--- src/rtl/ras_stack.sv ---
// ============================================================================
// Module   : ras_stack
// Purpose  : Circular return-address stack for fetch-stage `jr $31` prediction.
//            Overwrites the oldest entry on overflow; flush discards all.
// Revision : 1.0  initial release
// ============================================================================
`default_nettype none

module ras_stack #(
  parameter int DEPTH = 8,
  parameter int AW    = 32
) (
  input  logic                       clk,
  input  logic                       rst,
  input  logic                       push,
  input  logic [AW-1:0]              push_addr,
  input  logic                       pop,
  input  logic                       flush,
  output logic [AW-1:0]              top_addr,
  output logic                       empty,
  output logic                       full,
  output logic [$clog2(DEPTH):0]     count,
  output logic                       overflow,
  output logic                       underflow
);

  localparam int                PTR_W      = $clog2(DEPTH);
  localparam int                CNT_W      = PTR_W + 1;
  localparam logic [CNT_W-1:0]  c_full_cnt = CNT_W'(DEPTH);

  logic [AW-1:0]    r_mem [DEPTH];
  logic [PTR_W-1:0] r_tp;
  logic [CNT_W-1:0] r_cnt;
  logic             r_overflow;
  logic             r_underflow;

  logic [PTR_W-1:0] w_tp_dec;
  logic [PTR_W-1:0] w_tp_inc;
  logic             w_is_empty;
  logic             w_is_full;
  logic             w_wr_en;
  logic [PTR_W-1:0] w_wr_idx;

  assign w_tp_dec   = r_tp - 1'b1;
  assign w_tp_inc   = r_tp + 1'b1;
  assign w_is_empty = (r_cnt == '0);
  assign w_is_full  = (r_cnt == c_full_cnt);

  // A push paired with a pop replaces the top entry in place, unless the
  // stack is empty, in which case it behaves as a plain push.
  assign w_wr_en  = !rst && !flush && push;
  assign w_wr_idx = (pop && !w_is_empty) ? w_tp_dec : r_tp;

  always_ff @(posedge clk) begin
    if (w_wr_en) begin
      r_mem[w_wr_idx] <= push_addr;
    end
  end

  always_ff @(posedge clk) begin
    if (rst) begin
      r_tp        <= '0;
      r_cnt       <= '0;
      r_overflow  <= 1'b0;
      r_underflow <= 1'b0;
    end else if (flush) begin
      r_tp        <= '0;
      r_cnt       <= '0;
      r_overflow  <= 1'b0;
      r_underflow <= 1'b0;
    end else begin
      r_overflow  <= 1'b0;
      r_underflow <= 1'b0;
      case ({push, pop})
        2'b10: begin
          r_tp <= w_tp_inc;
          if (w_is_full) begin
            r_overflow <= 1'b1;
          end else begin
            r_cnt <= r_cnt + 1'b1;
          end
        end
        2'b01: begin
          if (w_is_empty) begin
            r_underflow <= 1'b1;
          end else begin
            r_tp  <= w_tp_dec;
            r_cnt <= r_cnt - 1'b1;
          end
        end
        2'b11: begin
          if (w_is_empty) begin
            r_tp  <= w_tp_inc;
            r_cnt <= r_cnt + 1'b1;
          end
        end
        default: begin
        end
      endcase
    end
  end

  assign top_addr  = w_is_empty ? '0 : r_mem[w_tp_dec];
  assign empty     = w_is_empty;
  assign full      = w_is_full;
  assign count     = r_cnt;
  assign overflow  = r_overflow;
  assign underflow = r_underflow;

endmodule

`default_nettype wire

--- config.mk ---
export PLATFORM = ihp-sg13g2
export DESIGN_NAME = ras_stack
export DESIGN_NICKNAME = d
export VERILOG_FILES = /design/src/rtl/ras_stack.sv
export SDC_FILE = /design/constraint.sdc
export NUM_CORES = 1
export LEC_CHECK = 0
export ABC_AREA = 1
export BUFFER_PORTS_ARGS = -buffer_cell sg13g2_buf_2
export CELL_PAD_IN_SITES_DETAIL_PLACEMENT = 0
export CELL_PAD_IN_SITES_GLOBAL_PLACEMENT = 2
export CORE_ASPECT_RATIO = 0.7
export CORE_MARGIN = 20
export CORE_UTILIZATION = 36
export CTS_BUF_LIST = sg13g2_buf_16
export CTS_CLUSTER_SIZE = 7
export DETAILED_ROUTE_END_ITERATION = 8
export GPL_TIMING_DRIVEN = 0
export PLACE_DENSITY = 0.84
export SLEW_MARGIN = 20
export SYNTH_ARGS = -nofsm -noshare
export SYNTH_HDL_FRONTEND = slang
export SYNTH_SLANG_ARGS = --single-unit
--- constraint.sdc ---
create_clock -name clk -period 1.25 [get_ports clk]
set_clock_uncertainty 0.1 [all_clocks]
set_input_delay 0.1875 -clock clk [delete_from_list [all_inputs] [get_ports clk]]
set_output_delay 0.1875 -clock clk [all_outputs]
set_load 0.01 [all_outputs]
# [Yosys cells after proc, flatten, opt, wreduce, memory -nomap -nowiden]
# Memories as Yosys holds them, arrays and structs flattened.
# Cells that the tools add are included.
[op_classes] addsub=4 eq_ne=7 muxes=13 bitwise=2 reduce_logical=13
[op_table] op="$mux W32" count=1
[op_table] op="$mux W4" count=3
[op_table] op="$pmux W4 S3" count=1
[op_table] op="$mux W3" count=3
[op_table] op="$pmux W3 S3" count=1
[op_table] op="$ne A2 B2 Y1 const B" count=3
[op_table] op="$reduce_or A3 Y1" count=2
[op_table] op="$add A4 B1 Y4 const B" count=1
[op_table] op="$eq A2 B2 Y1 const B" count=2
[op_table] op="$eq A4 B4 Y1 const B" count=1
[op_table] op="$logic_not A4 Y1" count=1
[op_table] op="$mux W1" count=4
[op_table] op="$reduce_and A4 Y1" count=1
[op_table] op="$sub A4 B1 Y4 const B" count=1
[op_table] op="$add A3 B1 Y3 const B" count=1
[op_table] op="$logic_and A1 B1 Y1" count=3
[op_table] op="$logic_not A1 Y1" count=3
[op_table] op="$reduce_and A3 Y1" count=1
[op_table] op="$reduce_bool A3 Y1" count=1
[op_table] op="$sub A3 B1 Y3 const B" count=1
[op_table] op="$eq A2 B1 Y1 const B" count=1
[op_table] op="$not A1 Y1" count=2
[op_table] op="$reduce_or A2 Y1" count=1
[word_totals] reg_bits=9 ramBits=256 inputBits=37 output_inout_bits=40 wordCells=44 n_memories=1
[memory_table] memory="r_mem" words=8 width=32 rd=1 rd_ports_with_merged_regs=0 write_ports=1 line="31" text="logic [AW-1:0] r_mem [DEPTH];"

# [Longest topological paths before layout]
# Gate-level depths: netlist (run 1).
[logic_depth] ltp_word=5 depth_mapped=13 depth_no_buf=10

# [Worst setup path after synthesis (run 1)]
# No wires, ideal clock.
[synth_path] path_type="reg2reg" startpoint="register r_cnt[0] (netlist: count[0])" endpoint="memory r_mem[1][0]" setup_time_ps=118 t_arrival_ps=1163 required_time_ps=1032 setup_slack_ps=-131 path_stages_with_launch=13 path_cell_list="dfrbpq_1 -> buf_4 -> nor2_1 -> nand3_1 -> buf_8 -> nand2_2 -> nand2_1 -> a21oi_1 -> buf_8 -> buf_8 -> buf_4 -> nand3_1 -> nand2_1"
[synth_between] elab_chain_len=4
[synth_rtl] element="from (decl)" line="33" text="logic [CNT_W-1:0] r_cnt;"
[synth_rtl] element="from (signal assigned)" line="80" text="r_cnt <= r_cnt + 1'b1;"
[synth_rtl] element="from (signal assigned)" line="88" text="r_cnt <= r_cnt - 1'b1;"
[synth_rtl] element="from (signal assigned)" line="94" text="r_cnt <= r_cnt + 1'b1;"
[synth_rtl] element="$logic_not A4 Y1" line="46" text="assign w_is_empty = (r_cnt == '0);"
[synth_rtl] element="$logic_not A1 Y1" line="52" text="assign w_wr_idx = (pop && !w_is_empty) ? w_tp_dec : r_tp;"
[synth_rtl] element="$logic_and A1 B1 Y1" line="52"
[synth_rtl] element="$mux W3" line="52"
[synth_rtl] element="to (decl)" line="31"
# No other way between the ends.

# [Final worst setup path (run 1)]
[layout_path] startpoint="register r_tp[0]" endpoint="output top_addr[5]"
[layout_between] elab_chain_len=3
[layout_rtl] element="from (decl)" line="32" text="logic [PTR_W-1:0] r_tp;"
[layout_rtl] element="from (signal assigned)" line="76" text="r_tp <= w_tp_inc;"
[layout_rtl] element="from (signal assigned)" line="87" text="r_tp <= w_tp_dec;"
[layout_rtl] element="from (signal assigned)" line="93" text="r_tp <= w_tp_inc;"
[layout_rtl] element="$sub A3 B1 Y3" line="44" text="assign w_tp_dec = r_tp - 1'b1;"
[layout_rtl] element="$mem_v2 Z8 W32"
[layout_rtl] element="$mux W32" line="103" text="assign top_addr = w_is_empty ? '0 : r_mem[w_tp_dec];"
[layout_rtl] element="to (decl)" line="19" text="output logic [AW-1:0] top_addr,"
# No other way between the ends.

==> impl_metrics.yaml, run 1 <==
run_status:
  outcome: "finished, violations left"
  violations: "setup timing"
detailed_routing:
  drcViolationCount: 0
  drt_iter0_drc: 888
  num_vias: 13500
  avgRoutedWirePerCell_um: 36.6
  via_per_inst: 5.85
  ant_nets: 0
  first_pass_iters: 5
  wl_mm: 84.3
yosys:
  synth-simple-area-share: 0.321
  syn-cell-area_sq_um: 25300
  post_synth_num_cell_types: 25
  yosys-mux-area-fraction: 0
  yosysWarnings: 1
  synth-seq-cells: 265
  synth_xor_area_frac: 0.00402
  avgSynthCellArea_sq_um: 15.0
  synth_cells: 1687
  synth_comb_area_leader: "simple AND/OR/NAND/NOR gates"
  synth_compound_gate_area_share: 0.0751
  ys_seq_area_frac: 0.513
sta:
  relSlewSlack: 0.847
  rsz0062_at_grt: "yes"
  min_period_ns: 2.01
  drv_fanout: 0
  max_freq_mhz: 497
  worst_pin_slew_ns: 0.383
  timing.final.ws_setup_ns: -0.762
  hold_viol_final: 0
  finalSetupViolCount: 297
  finalMaxSlewViolations: 0
  min_period_over_period: 1.61
worst_setup_path:
  cp_top_family: "buffers and inverters"
  arrival_ns: 1.72
  startpoint_type: "flop"
  critPathLaunch: "r_tp[0]"
  r2r-start: "r_tp[0]"
  crit_chain: "buf_8 -> buf_16 -> nor2_2 -> xnor2_1 -> buf_2 -> buf_8 -> nand3_1 -> o21ai_1 -> a21oi_2 -> buf_2"
  critPathCaptureType: "output port"
  path_buf_inv: 5
  path_class: "flop to output port"
  crit_fanout: 3
  crit_required_ns: 0.96
  slowest_stage: "o21ai_1"
  critical-path-max-stage-delay_ns: 0.34
cells_and_area:
  fin_nets: 2340
  n_antenna_cell: 0
  multiInputGateArea_sq_um: 11000
  nFillCells: 3643
  drive_above_1_share: 0.288
  syn_to_final_growth_pct: 50.4
  finalInstanceArea_sq_um: 38000
  regArea_sq_um: 13000
  final_util: 0.558
grt:
  grt_overflow_total: 0
  grt_pass1_vias: 13800
  grt_max_degree: 9
  grt_usage: 0.114
  antenna_found_initial: 0
  grt_first_pass_wirelength_mm: 116
pwr:
  power.density_nw_per_um2: 797
  p_total_uw: 30300
  vdd_drop_max_mv: 11.4
  leakagePower_uw: 2.25
floorplanning:
  num_rows: 57
  die_h_um: 262
  n_tap_cell: 0
  core_sq_um: 68200
  start_util: 0.371
  dieArea_sq_um: 93400
  ioPinCount: 77
  die_w_um: 357
clocking:
  path_clk_slew_ns: 0.02
  htree_levels: 3
  ctsLongestPathBuffers: 3
  cts_tree: "built"
  clock_latency_ns: 0.27
  clock_sinks: 265
  cts_root_buffer: "buf_16"
  cts_buffers: 47
place:
  port_buffers: 43
  gp_congestion: 0.492
  dpl_worst_slack_ns: -1.37
  dpl.hpwl_mm: 61.0
  placed_cell_area_sq_um: 29000
job:
  cap_violations: 0
worst_hold_path:
  hp-start: "flush"
  hold_path_class: "primary input to flop"
-- synth_stat cells --
library cell	number	area (sq um)
a221oi_1	12	174
xnor2_1	7	102
buf_1	72	523
nand3_1	276	2500
nand2_2	11	120
inv_1	37	201
nor4_1	1	10.9
buf_8	22	519
buf_4	53	769
a21oi_1	42	381
inv_2	1	7.26
tiehi	1	7.26
nor2_1	28	203
buf_2	15	136
a21o_1	2	25.4
nand2b_1	26	236
o21ai_1	82	744
a22oi_1	53	575
nand2_1	631	4580
nor2b_1	31	281
dfrbpq_1	265	13000
nor2_2	5	54.4
inv_4	1	10.9
and3_1	6	76.2
nor3_1	7	63.5
-- metrics by stage --
stage          setup TNS (ns)  hold WS (ns)  std cells
2_1_floorplan          -13.04         0.163       1951
3_3_place_gp          -127.68         0.173       1994
3_5_place_dp          -328.26         0.177       2119
4_1_cts               -138.58        0.0378       2287
5_1_grt               -196.66        0.0480       2307
6_report              -172.07        0.0631       2307
-- final timing paths --
check	to	slack [ns]	cells after the start
worst max register to register	r_mem[6][5]	-0.70	18
worst min register to register	r_mem[5][17]	0.18	2
worst max-delay path	top_addr[5]	-0.76	10
worst min-delay path	r_tp[2]	0.06	4
-- area by class of cell --
cell class / count / area share
Clock inverter: 4 / 0.000572
Multi-Input combinational cell: 1220 / 0.290
Timing Repair Buffer: 319 / 0.171
Sequential cell: 265 / 0.341
Inverter: 39 / 0.00692
Clock buffer: 49 / 0.0584
Tie cell: 265 / 0.0506
Buffer: 146 / 0.0817
-- cell families (layout without fill, tap and decap cells) --
group                  count (synthesis)  in the layout
AND/OR/NAND/NOR                     1022           1022
flip-flops                           265            265
buffers and inverters                201            557
AO/OA/AOI/OAI                        191            191
XOR/XNOR                               7              7
other                                  1            265
-- what timing repair did --
| item | 4_1_cts | 5_1_grt |
|---|---|---|
| pin swaps | 129 | 42 |
| setup endpoints to repair | 297 | 297 |
| hold endpoints to repair | 1 | 0 |
| gates resized for setup | 597 | 247 |
| setup buffers | 128 | 41 |
| hold buffers | 1 | 0 |
-- where the power goes --
group	switching [uW]	total (uW)	internal [uW]
Combinational	3000	6090	3090
Clock	2890	8600	5710
Sequential	880	15700	14800
Total	6770	30300	23600
-- registers in the layout (all words and copies together), names as in the netlist --
| name | count |
|---|---|
| r_mem | 256 |
| count | 4 |
| r_tp | 3 |
| underflow | 1 |
| overflow | 1 |
-- tightest hold or removal path, cell delays in order --
cell and delay [ns]:
buf_2 0.05, nor2_1 0.08, nand2_1 0.06, nor2_1 0.03
-- metal layers --
layer   vias to the layer above  routed length, um  track usage
Metal1                     6729                  -            -
Metal5                        -                813      0.00362
Metal2                     6282              37700        0.235
Metal3                      458              42300        0.216
Metal4                       34               3550      0.00418
-- cell usage in the layout, fill, tap and decap left out --
cell,n
nand3_1,276
dfrbpq_2,4
inv_1,35
a22oi_1,53
nand2_2,196
nor2_1,24
nand2b_1,26
dfrbpq_1,261
o21ai_1,82
tiehi,265
buf_8,126
buf_16,146
nor2_2,9
dlygate4sd3_1,1
buf_4,40
xnor2_1,7
buf_2,95
a221oi_1,12
nor2b_1,20
nor2b_2,11
inv_8,3
nor3_2,4
and3_1,5
inv_4,1
buf_1,106
inv_2,4
a21o_1,2
nand2_1,446
nor3_1,3
nor4_1,1
a21oi_2,25
and3_2,1
a21oi_1,17
No activity file was read; power rests on OpenSTA's default activity.
==> inputs of run 2 (changes only) <==
==> constraint.sdc (replaced) <==
create_clock -name clk -period 1.25 [get_ports clk]
set_clock_uncertainty 0.1 [all_clocks]
set_input_delay 0.0625 -clock clk [delete_from_list [all_inputs] [get_ports clk]]
set_output_delay 0.0625 -clock clk [all_outputs]
set_load 0.01 [all_outputs]
==> run 2 against run 1 <==
Effect of this change:
- the flow still finishes with violations (setup timing)
- critical path type unchanged
- maximum frequency rose by 13%
- largest power group unchanged
- count of clock-buffer cells in the layout did not move
- critical path depth rose by 3
- die area did not move
- final cell count rose by 0.30%
- critical endpoint is now top_addr[11]
- global-route usage fell by 0.21 points
- cell area rose by 1.4%
- core utilization rose by 0.77 points
==> impl_metrics.yaml, run 2 (same netlist as run 1, synthesis figures left out) <==
run_status:
  outcome: "finished, violations left"
  violations: "setup timing"
floorplanning:
  start_util: 0.371
  dieArea_sq_um: 93400
  num_rows: 57
  die_h_um: 262
  ioPinCount: 77
  die_w_um: 357
  core_sq_um: 68200
  n_tap_cell: 0
clocking:
  clock_sinks: 265
  cts_buffers: 47
  htree_levels: 3
  ctsLongestPathBuffers: 3
  path_clk_slew_ns: 0.03
  cts_root_buffer: "buf_16"
  clock_latency_ns: 0.27
  cts_tree: "built"
place:
  dpl_worst_slack_ns: -1.36
  dpl.hpwl_mm: 61.2
  gp_congestion: 0.489
  placed_cell_area_sq_um: 28900
  port_buffers: 43
worst_setup_path:
  slowest_stage: "dfrbpq_2"
  r2r_slack_ns: -0.52
  crit_fanout: 7
  startpoint_type: "flop"
  r2r-start: "r_tp[0]"
  reg2reg_to: "r_mem[6][14]"
  crit_required_ns: 1.09
  arrival_ns: 1.61
  path_class: "flop to output port"
  crit_chain: "buf_8 -> buf_16 -> nor2_2 -> buf_8 -> nand2_2 -> nand2_2 -> buf_8 -> buf_16 -> nor2b_1 -> o21ai_1 -> nand2_2 -> a21oi_2 -> buf_2"
  critical-path-max-stage-delay_ns: 0.20
  critPathCaptureType: "output port"
  reg2regPathDepth: 16
detailed_routing:
  num_vias: 13400
  drt_iter0_drc: 785
  first_pass_iters: 4
  wl_mm: 83.0
  ant_nets: 0
  avgRoutedWirePerCell_um: 35.9
  drcViolationCount: 0
  via_per_inst: 5.80
sta:
  timing.final.ws_setup_ns: -0.526
  relSlewSlack: 0.866
  worst_pin_slew_ns: 0.336
  rsz0062_at_grt: "yes"
  min_period_over_period: 1.42
  finalMaxSlewViolations: 0
  hold_viol_final: 0
  finalSetupTns_ns: -128.29
  finalSetupViolCount: 296
  min_period_ns: 1.78
  max_freq_mhz: 563
  drv_fanout: 0
pwr:
  power.density_nw_per_um2: 795
  vdd_drop_max_mv: 27.3
  sequentialPowerShare: 0.511
  p_comb_frac: 0.209
  clock_power_share: 0.280
  p_sw_uw: 6800
  power.internal_uw: 23900
  p_total_uw: 30700
  swShare: 0.222
  leakagePower_uw: 2.24
cells_and_area:
  final_common_cell: "nand2_1"
  regMostFlops: "r_mem"
  fin_nets: 2347
  drive_above_1_share: 0.257
  syn_to_final_growth_pct: 52.5
  largest_reg_flops: 256
  finalInstanceArea_sq_um: 38600
  multiInputGateArea_sq_um: 10800
  n_antenna_cell: 0
  final_util: 0.566
  final_cell_mix: "nand2_1 (500), nand3_1 (276), tiehi (265)"
  nFillCells: 3588
  regArea_sq_um: 13000
worst_hold_path:
  hold_depth: 3
  hp-start: "push_addr[24]"
  min_to: "r_mem[4][24]"
  hold_path_class: "primary input to flop"
grt:
  antenna_found_initial: 0
  grt_usage: 0.112
  grt_max_degree: 9
  grt_first_pass_wirelength_mm: 115
  grt_overflow_total: 0
  grt_pass1_vias: 13600
job:
  cap_violations: 0
==> run 2: cell types whose count changed in the layout (fill, tap and decap cells not counted), moves of 3 or more <==
cell	before	now
nand2_1	446	500
nand2_2	196	142
dlygate4sd3_1	1	29
buf_16	146	166
buf_8	126	108
buf_2	95	83
buf_1	106	98
buf_4	40	37
==> run 2: worst max-delay path by stage <==
stage          startpoint      endpoint  slack (ns)  depth (start not counted)
2_1_floorplan    count[0]  r_mem[6][11]       -0.06                         13
6_report          r_tp[0]  top_addr[11]       -0.53                         13
4_1_cts           r_tp[0]   top_addr[4]       -0.57                         10
3_5_place_dp      r_tp[0]  r_mem[0][28]       -1.36                         15
5_1_grt           r_tp[0]   top_addr[5]       -0.68                          9
3_3_place_gp      r_tp[0]  top_addr[31]       -0.89                          9
==> run 2: final cells by class <==
type | instances | share of cell area
Buffer | 153 | 0.0914
Clock buffer | 49 | 0.0576
Clock inverter | 4 | 0.000565
Inverter | 39 | 0.00673
Multi-Input combinational cell | 1220 | 0.281
Sequential cell | 265 | 0.337
Tie cell | 265 | 0.0499
Timing Repair Buffer | 319 | 0.176
==> run 2: routing by layer <==
layer | vias up | GRT usage | routed length [um]
Metal1 | 6738 | - | -
Metal2 | 6295 | 0.232 | 37400
Metal3 | 383 | 0.213 | 42400
Metal4 | 10 | 0.00346 | 2970
Metal5 | - | 0.00139 | 209
==> run 2: power by group through the flow <==
| stage | Clock (uW) | Combinational, uW | Sequential (uW) |
|---|---|---|---|
| 2_1_floorplan | 0 | 2660 | 15400 |
| 3_3_place_gp | 0 | 3770 | 15600 |
| 3_5_place_dp | 0 | 4030 | 15600 |
| 4_1_cts | 8610 | 5750 | 15600 |
| 5_1_grt | 8940 | 6880 | 15800 |
| 6_report | 8590 | 6410 | 15700 |
==> run 2: timing repair <==
action | 4_1_cts | 5_1_grt
resized for setup | 549 | 229
hold buffers | 29 | 0
endpoints found under the setup margin | 296 | 296
pin swaps | 131 | 116
endpoints found under the hold margin | 142 | 0
setup buffers | 95 | 44
==> run 2: critical path, delay by kind of cell (launching register included) <==
| kind | cells | cell delay, ns |
|---|---|---|
| AND/OR/NAND/NOR | 5 | 0.40 |
| AO/OA/AOI/OAI | 2 | 0.17 |
| flip-flops | 1 | 0.20 |
| buffers and inverters | 6 | 0.57 |
==> run 2: metrics by stage <==
| step | cells | hold slack (ns) |
|---|---|---|
| after floorplan | 1951 | 0.0916 |
| after global placement | 1994 | 0.173 |
| after detailed placement | 2119 | 0.131 |
| after CTS | 2294 | 0.00143 |
| after global routing | 2314 | 0.0189 |
| final | 2314 | 0.0200 |
==> inputs of run 3 (changes only) <==
--- a/config.mk
+++ b/config.mk
@@ -12,7 +12,6 @@
 export CORE_ASPECT_RATIO = 0.7
 export CORE_MARGIN = 20
 export CORE_UTILIZATION = 36
-export CTS_BUF_LIST = sg13g2_buf_16
 export CTS_CLUSTER_SIZE = 7
 export DETAILED_ROUTE_END_ITERATION = 8
 export GPL_TIMING_DRIVEN = 0
==> run 3 against run 2 <==
Effect of this change:
- global-route usage rose by 0.21 points
- count of clock-buffer cells in the layout increased by 3
- maximum frequency decreased by 2.4%
- flip-flop and latch count is the same
- the run still ends with setup timing unresolved
- largest power group unchanged
- sequential share of layout area is 1.0 points lower
==> impl_metrics.yaml, run 3 (same netlist as run 1, synthesis figures left out) <==
clocking:
  cts_tree: "built"
  path_clk_slew_ns: 0.03
  ctsLongestPathBuffers: 3
  cts_buffers: 47
  clock_sinks: 265
  htree_levels: 3
  clock_latency_ns: 0.27
  cts_root_buffer: "buf_16"
worst_setup_path:
  critical-path-max-stage-delay_ns: 0.21
  critical-path-top-cell-by-count: "nand2_2"
  r2r-start: "r_tp[0]"
  critPathCaptureType: "flop"
  crit_required_ns: 1.30
  path_buf_inv: 9
  crit_fanout: 8
  reg2reg_to: "r_mem[1][29]"
  crit_chain: "inv_4 -> buf_16 -> nand2_2 -> buf_16 -> buf_8 -> nand2_2 -> buf_1 -> nand3_1 -> nand2_2 -> nor2_2 -> buf_2 -> nand2_2 -> buf_8 -> buf_16 -> buf_16 -> nand2_2 -> nand2_2"
  path_class: "flop to flop"
  arrival_ns: 1.87
  startpoint_type: "flop"
  cp_top_family: "buffers and inverters"
  slowest_stage: "dfrbpq_2"
  reg2regPathDepth: 17
  r2r_slack_ns: -0.57
detailed_routing:
  drcViolationCount: 0
  avgRoutedWirePerCell_um: 36.5
  first_pass_iters: 5
  num_vias: 13700
  drt_iter0_drc: 861
  ant_nets: 0
  via_per_inst: 5.86
  wl_mm: 85.5
floorplanning:
  dieArea_sq_um: 93400
  die_w_um: 357
  ioPinCount: 77
  core_sq_um: 68200
  num_rows: 57
  die_h_um: 262
  n_tap_cell: 0
  start_util: 0.371
place:
  dpl.hpwl_mm: 61.2
  gp_congestion: 0.489
  port_buffers: 43
grt:
  grt_overflow_total: 0
  grt_pass1_vias: 13800
  use_metal3: 0.217
  use_metal4: 0.00314
  top_usage_layer: "Metal2"
  grt_first_pass_wirelength_mm: 117
  antenna_found_initial: 0
  grt_max_degree: 9
  metal2_usage: 0.239
  grt_usage: 0.114
cells_and_area:
  fin_nets: 2376
  multiInputGateArea_sq_um: 11300
  final_cell_mix: "nand2_1 (375), nand3_1 (276), nand2_2 (267)"
  n_antenna_cell: 0
  regArea_sq_um: 13000
  nFillCells: 3475
  syn_to_final_growth_pct: 57.4
  final_common_cell: "nand2_1"
  regMostFlops: "r_mem"
  drive_above_1_share: 0.316
  largest_reg_flops: 256
  final_util: 0.584
sta:
  finalMaxSlewViolations: 0
  hold_viol_final: 0
  max_freq_mhz: 550
  rsz0062_at_grt: "yes"
  timing.final.ws_setup_ns: -0.570
  min_period_over_period: 1.46
  hold_slack_ns: 0.0258
  min_period_ns: 1.82
  drv_fanout: 0
  finalSetupViolCount: 294
  worst_pin_slew_ns: 0.327
  relSlewSlack: 0.870
worst_hold_path:
  hold_path_class: "primary input to flop"
  hp-start: "push_addr[24]"
  min_to: "r_mem[4][24]"
  hold_depth: 3
pwr:
  leakagePower_uw: 2.20
  power.density_nw_per_um2: 786
  p_total_uw: 31300
  vdd_drop_max_mv: 39.6
run_status:
  outcome: "finished, violations left"
  violations: "setup timing"
job:
  cap_violations: 0
[run 3: cell count changes in the layout (fill, tap and decap cells not counted), sizes merged]
cell	change
inv	-3
buf	+32
[run 3: routing by layer]
layer	routed length, um	up-vias
Metal1	-	6798
Metal2	38600	6447
Metal3	42900	461
Metal4	3660	30
Metal5	329	-
[run 3: layout make-up]
type | instances | area share
sequential | 265 | 0.326
multi-input combinational | 1220 | 0.284
timing repair buffer | 360 | 0.200
buffer | 141 | 0.0784
clock buffer | 52 | 0.0564
tie | 265 | 0.0483
inverter | 39 | 0.00702
clock inverter | 1 | 0.000137
[run 3: stage by stage]
stage	setup TNS (ns)	cell area [sq um]	worst slack [ns]	std cells
5_1_grt	-160.38	39800	-0.649	2343
6_report	-138.46	39800	-0.570	2343
2_1_floorplan	-14.72	27600	-0.0615	1951
3_5_place_dp	-322.96	28900	-1.36	2119
3_3_place_gp	-122.83	28000	-0.894	1994
4_1_cts	-126.18	37800	-0.568	2310
[run 3: worst max-delay path by stage]
stage / startpoint / endpoint / slack (ns) / cells after the start
final: r_tp[0] / r_mem[1][29] / -0.57 / 17
after floorplan: count[0] / r_mem[6][11] / -0.06 / 13
after global placement: r_tp[0] / top_addr[31] / -0.89 / 9
after global routing: r_tp[0] / top_addr[14] / -0.65 / 13
after detailed placement: r_tp[0] / r_mem[0][28] / -1.36 / 15
after CTS: r_tp[0] / top_addr[4] / -0.57 / 10
[run 3: worst min-delay path, cell delays in order]
cell and delay (ns):
buf_1 0.17, nand3_1 0.09, nand2_1 0.04
[run 3: where the power goes]
part,total (uW),internal [uW],switching [uW]
logic,6870,3670,3200
clock network,8620,5730,2890
registers,15800,14800,1010
total,31300,24200,7100
[run 3: what timing repair did]
action                                 4_1_cts  5_1_grt
gates resized for setup                    654      343
gates cloned                                 0        0
setup endpoints to repair                  296      296
endpoints found under the hold margin      149        0
pin swaps                                  184      130
hold buffers                                30        0
setup buffers                              122       65
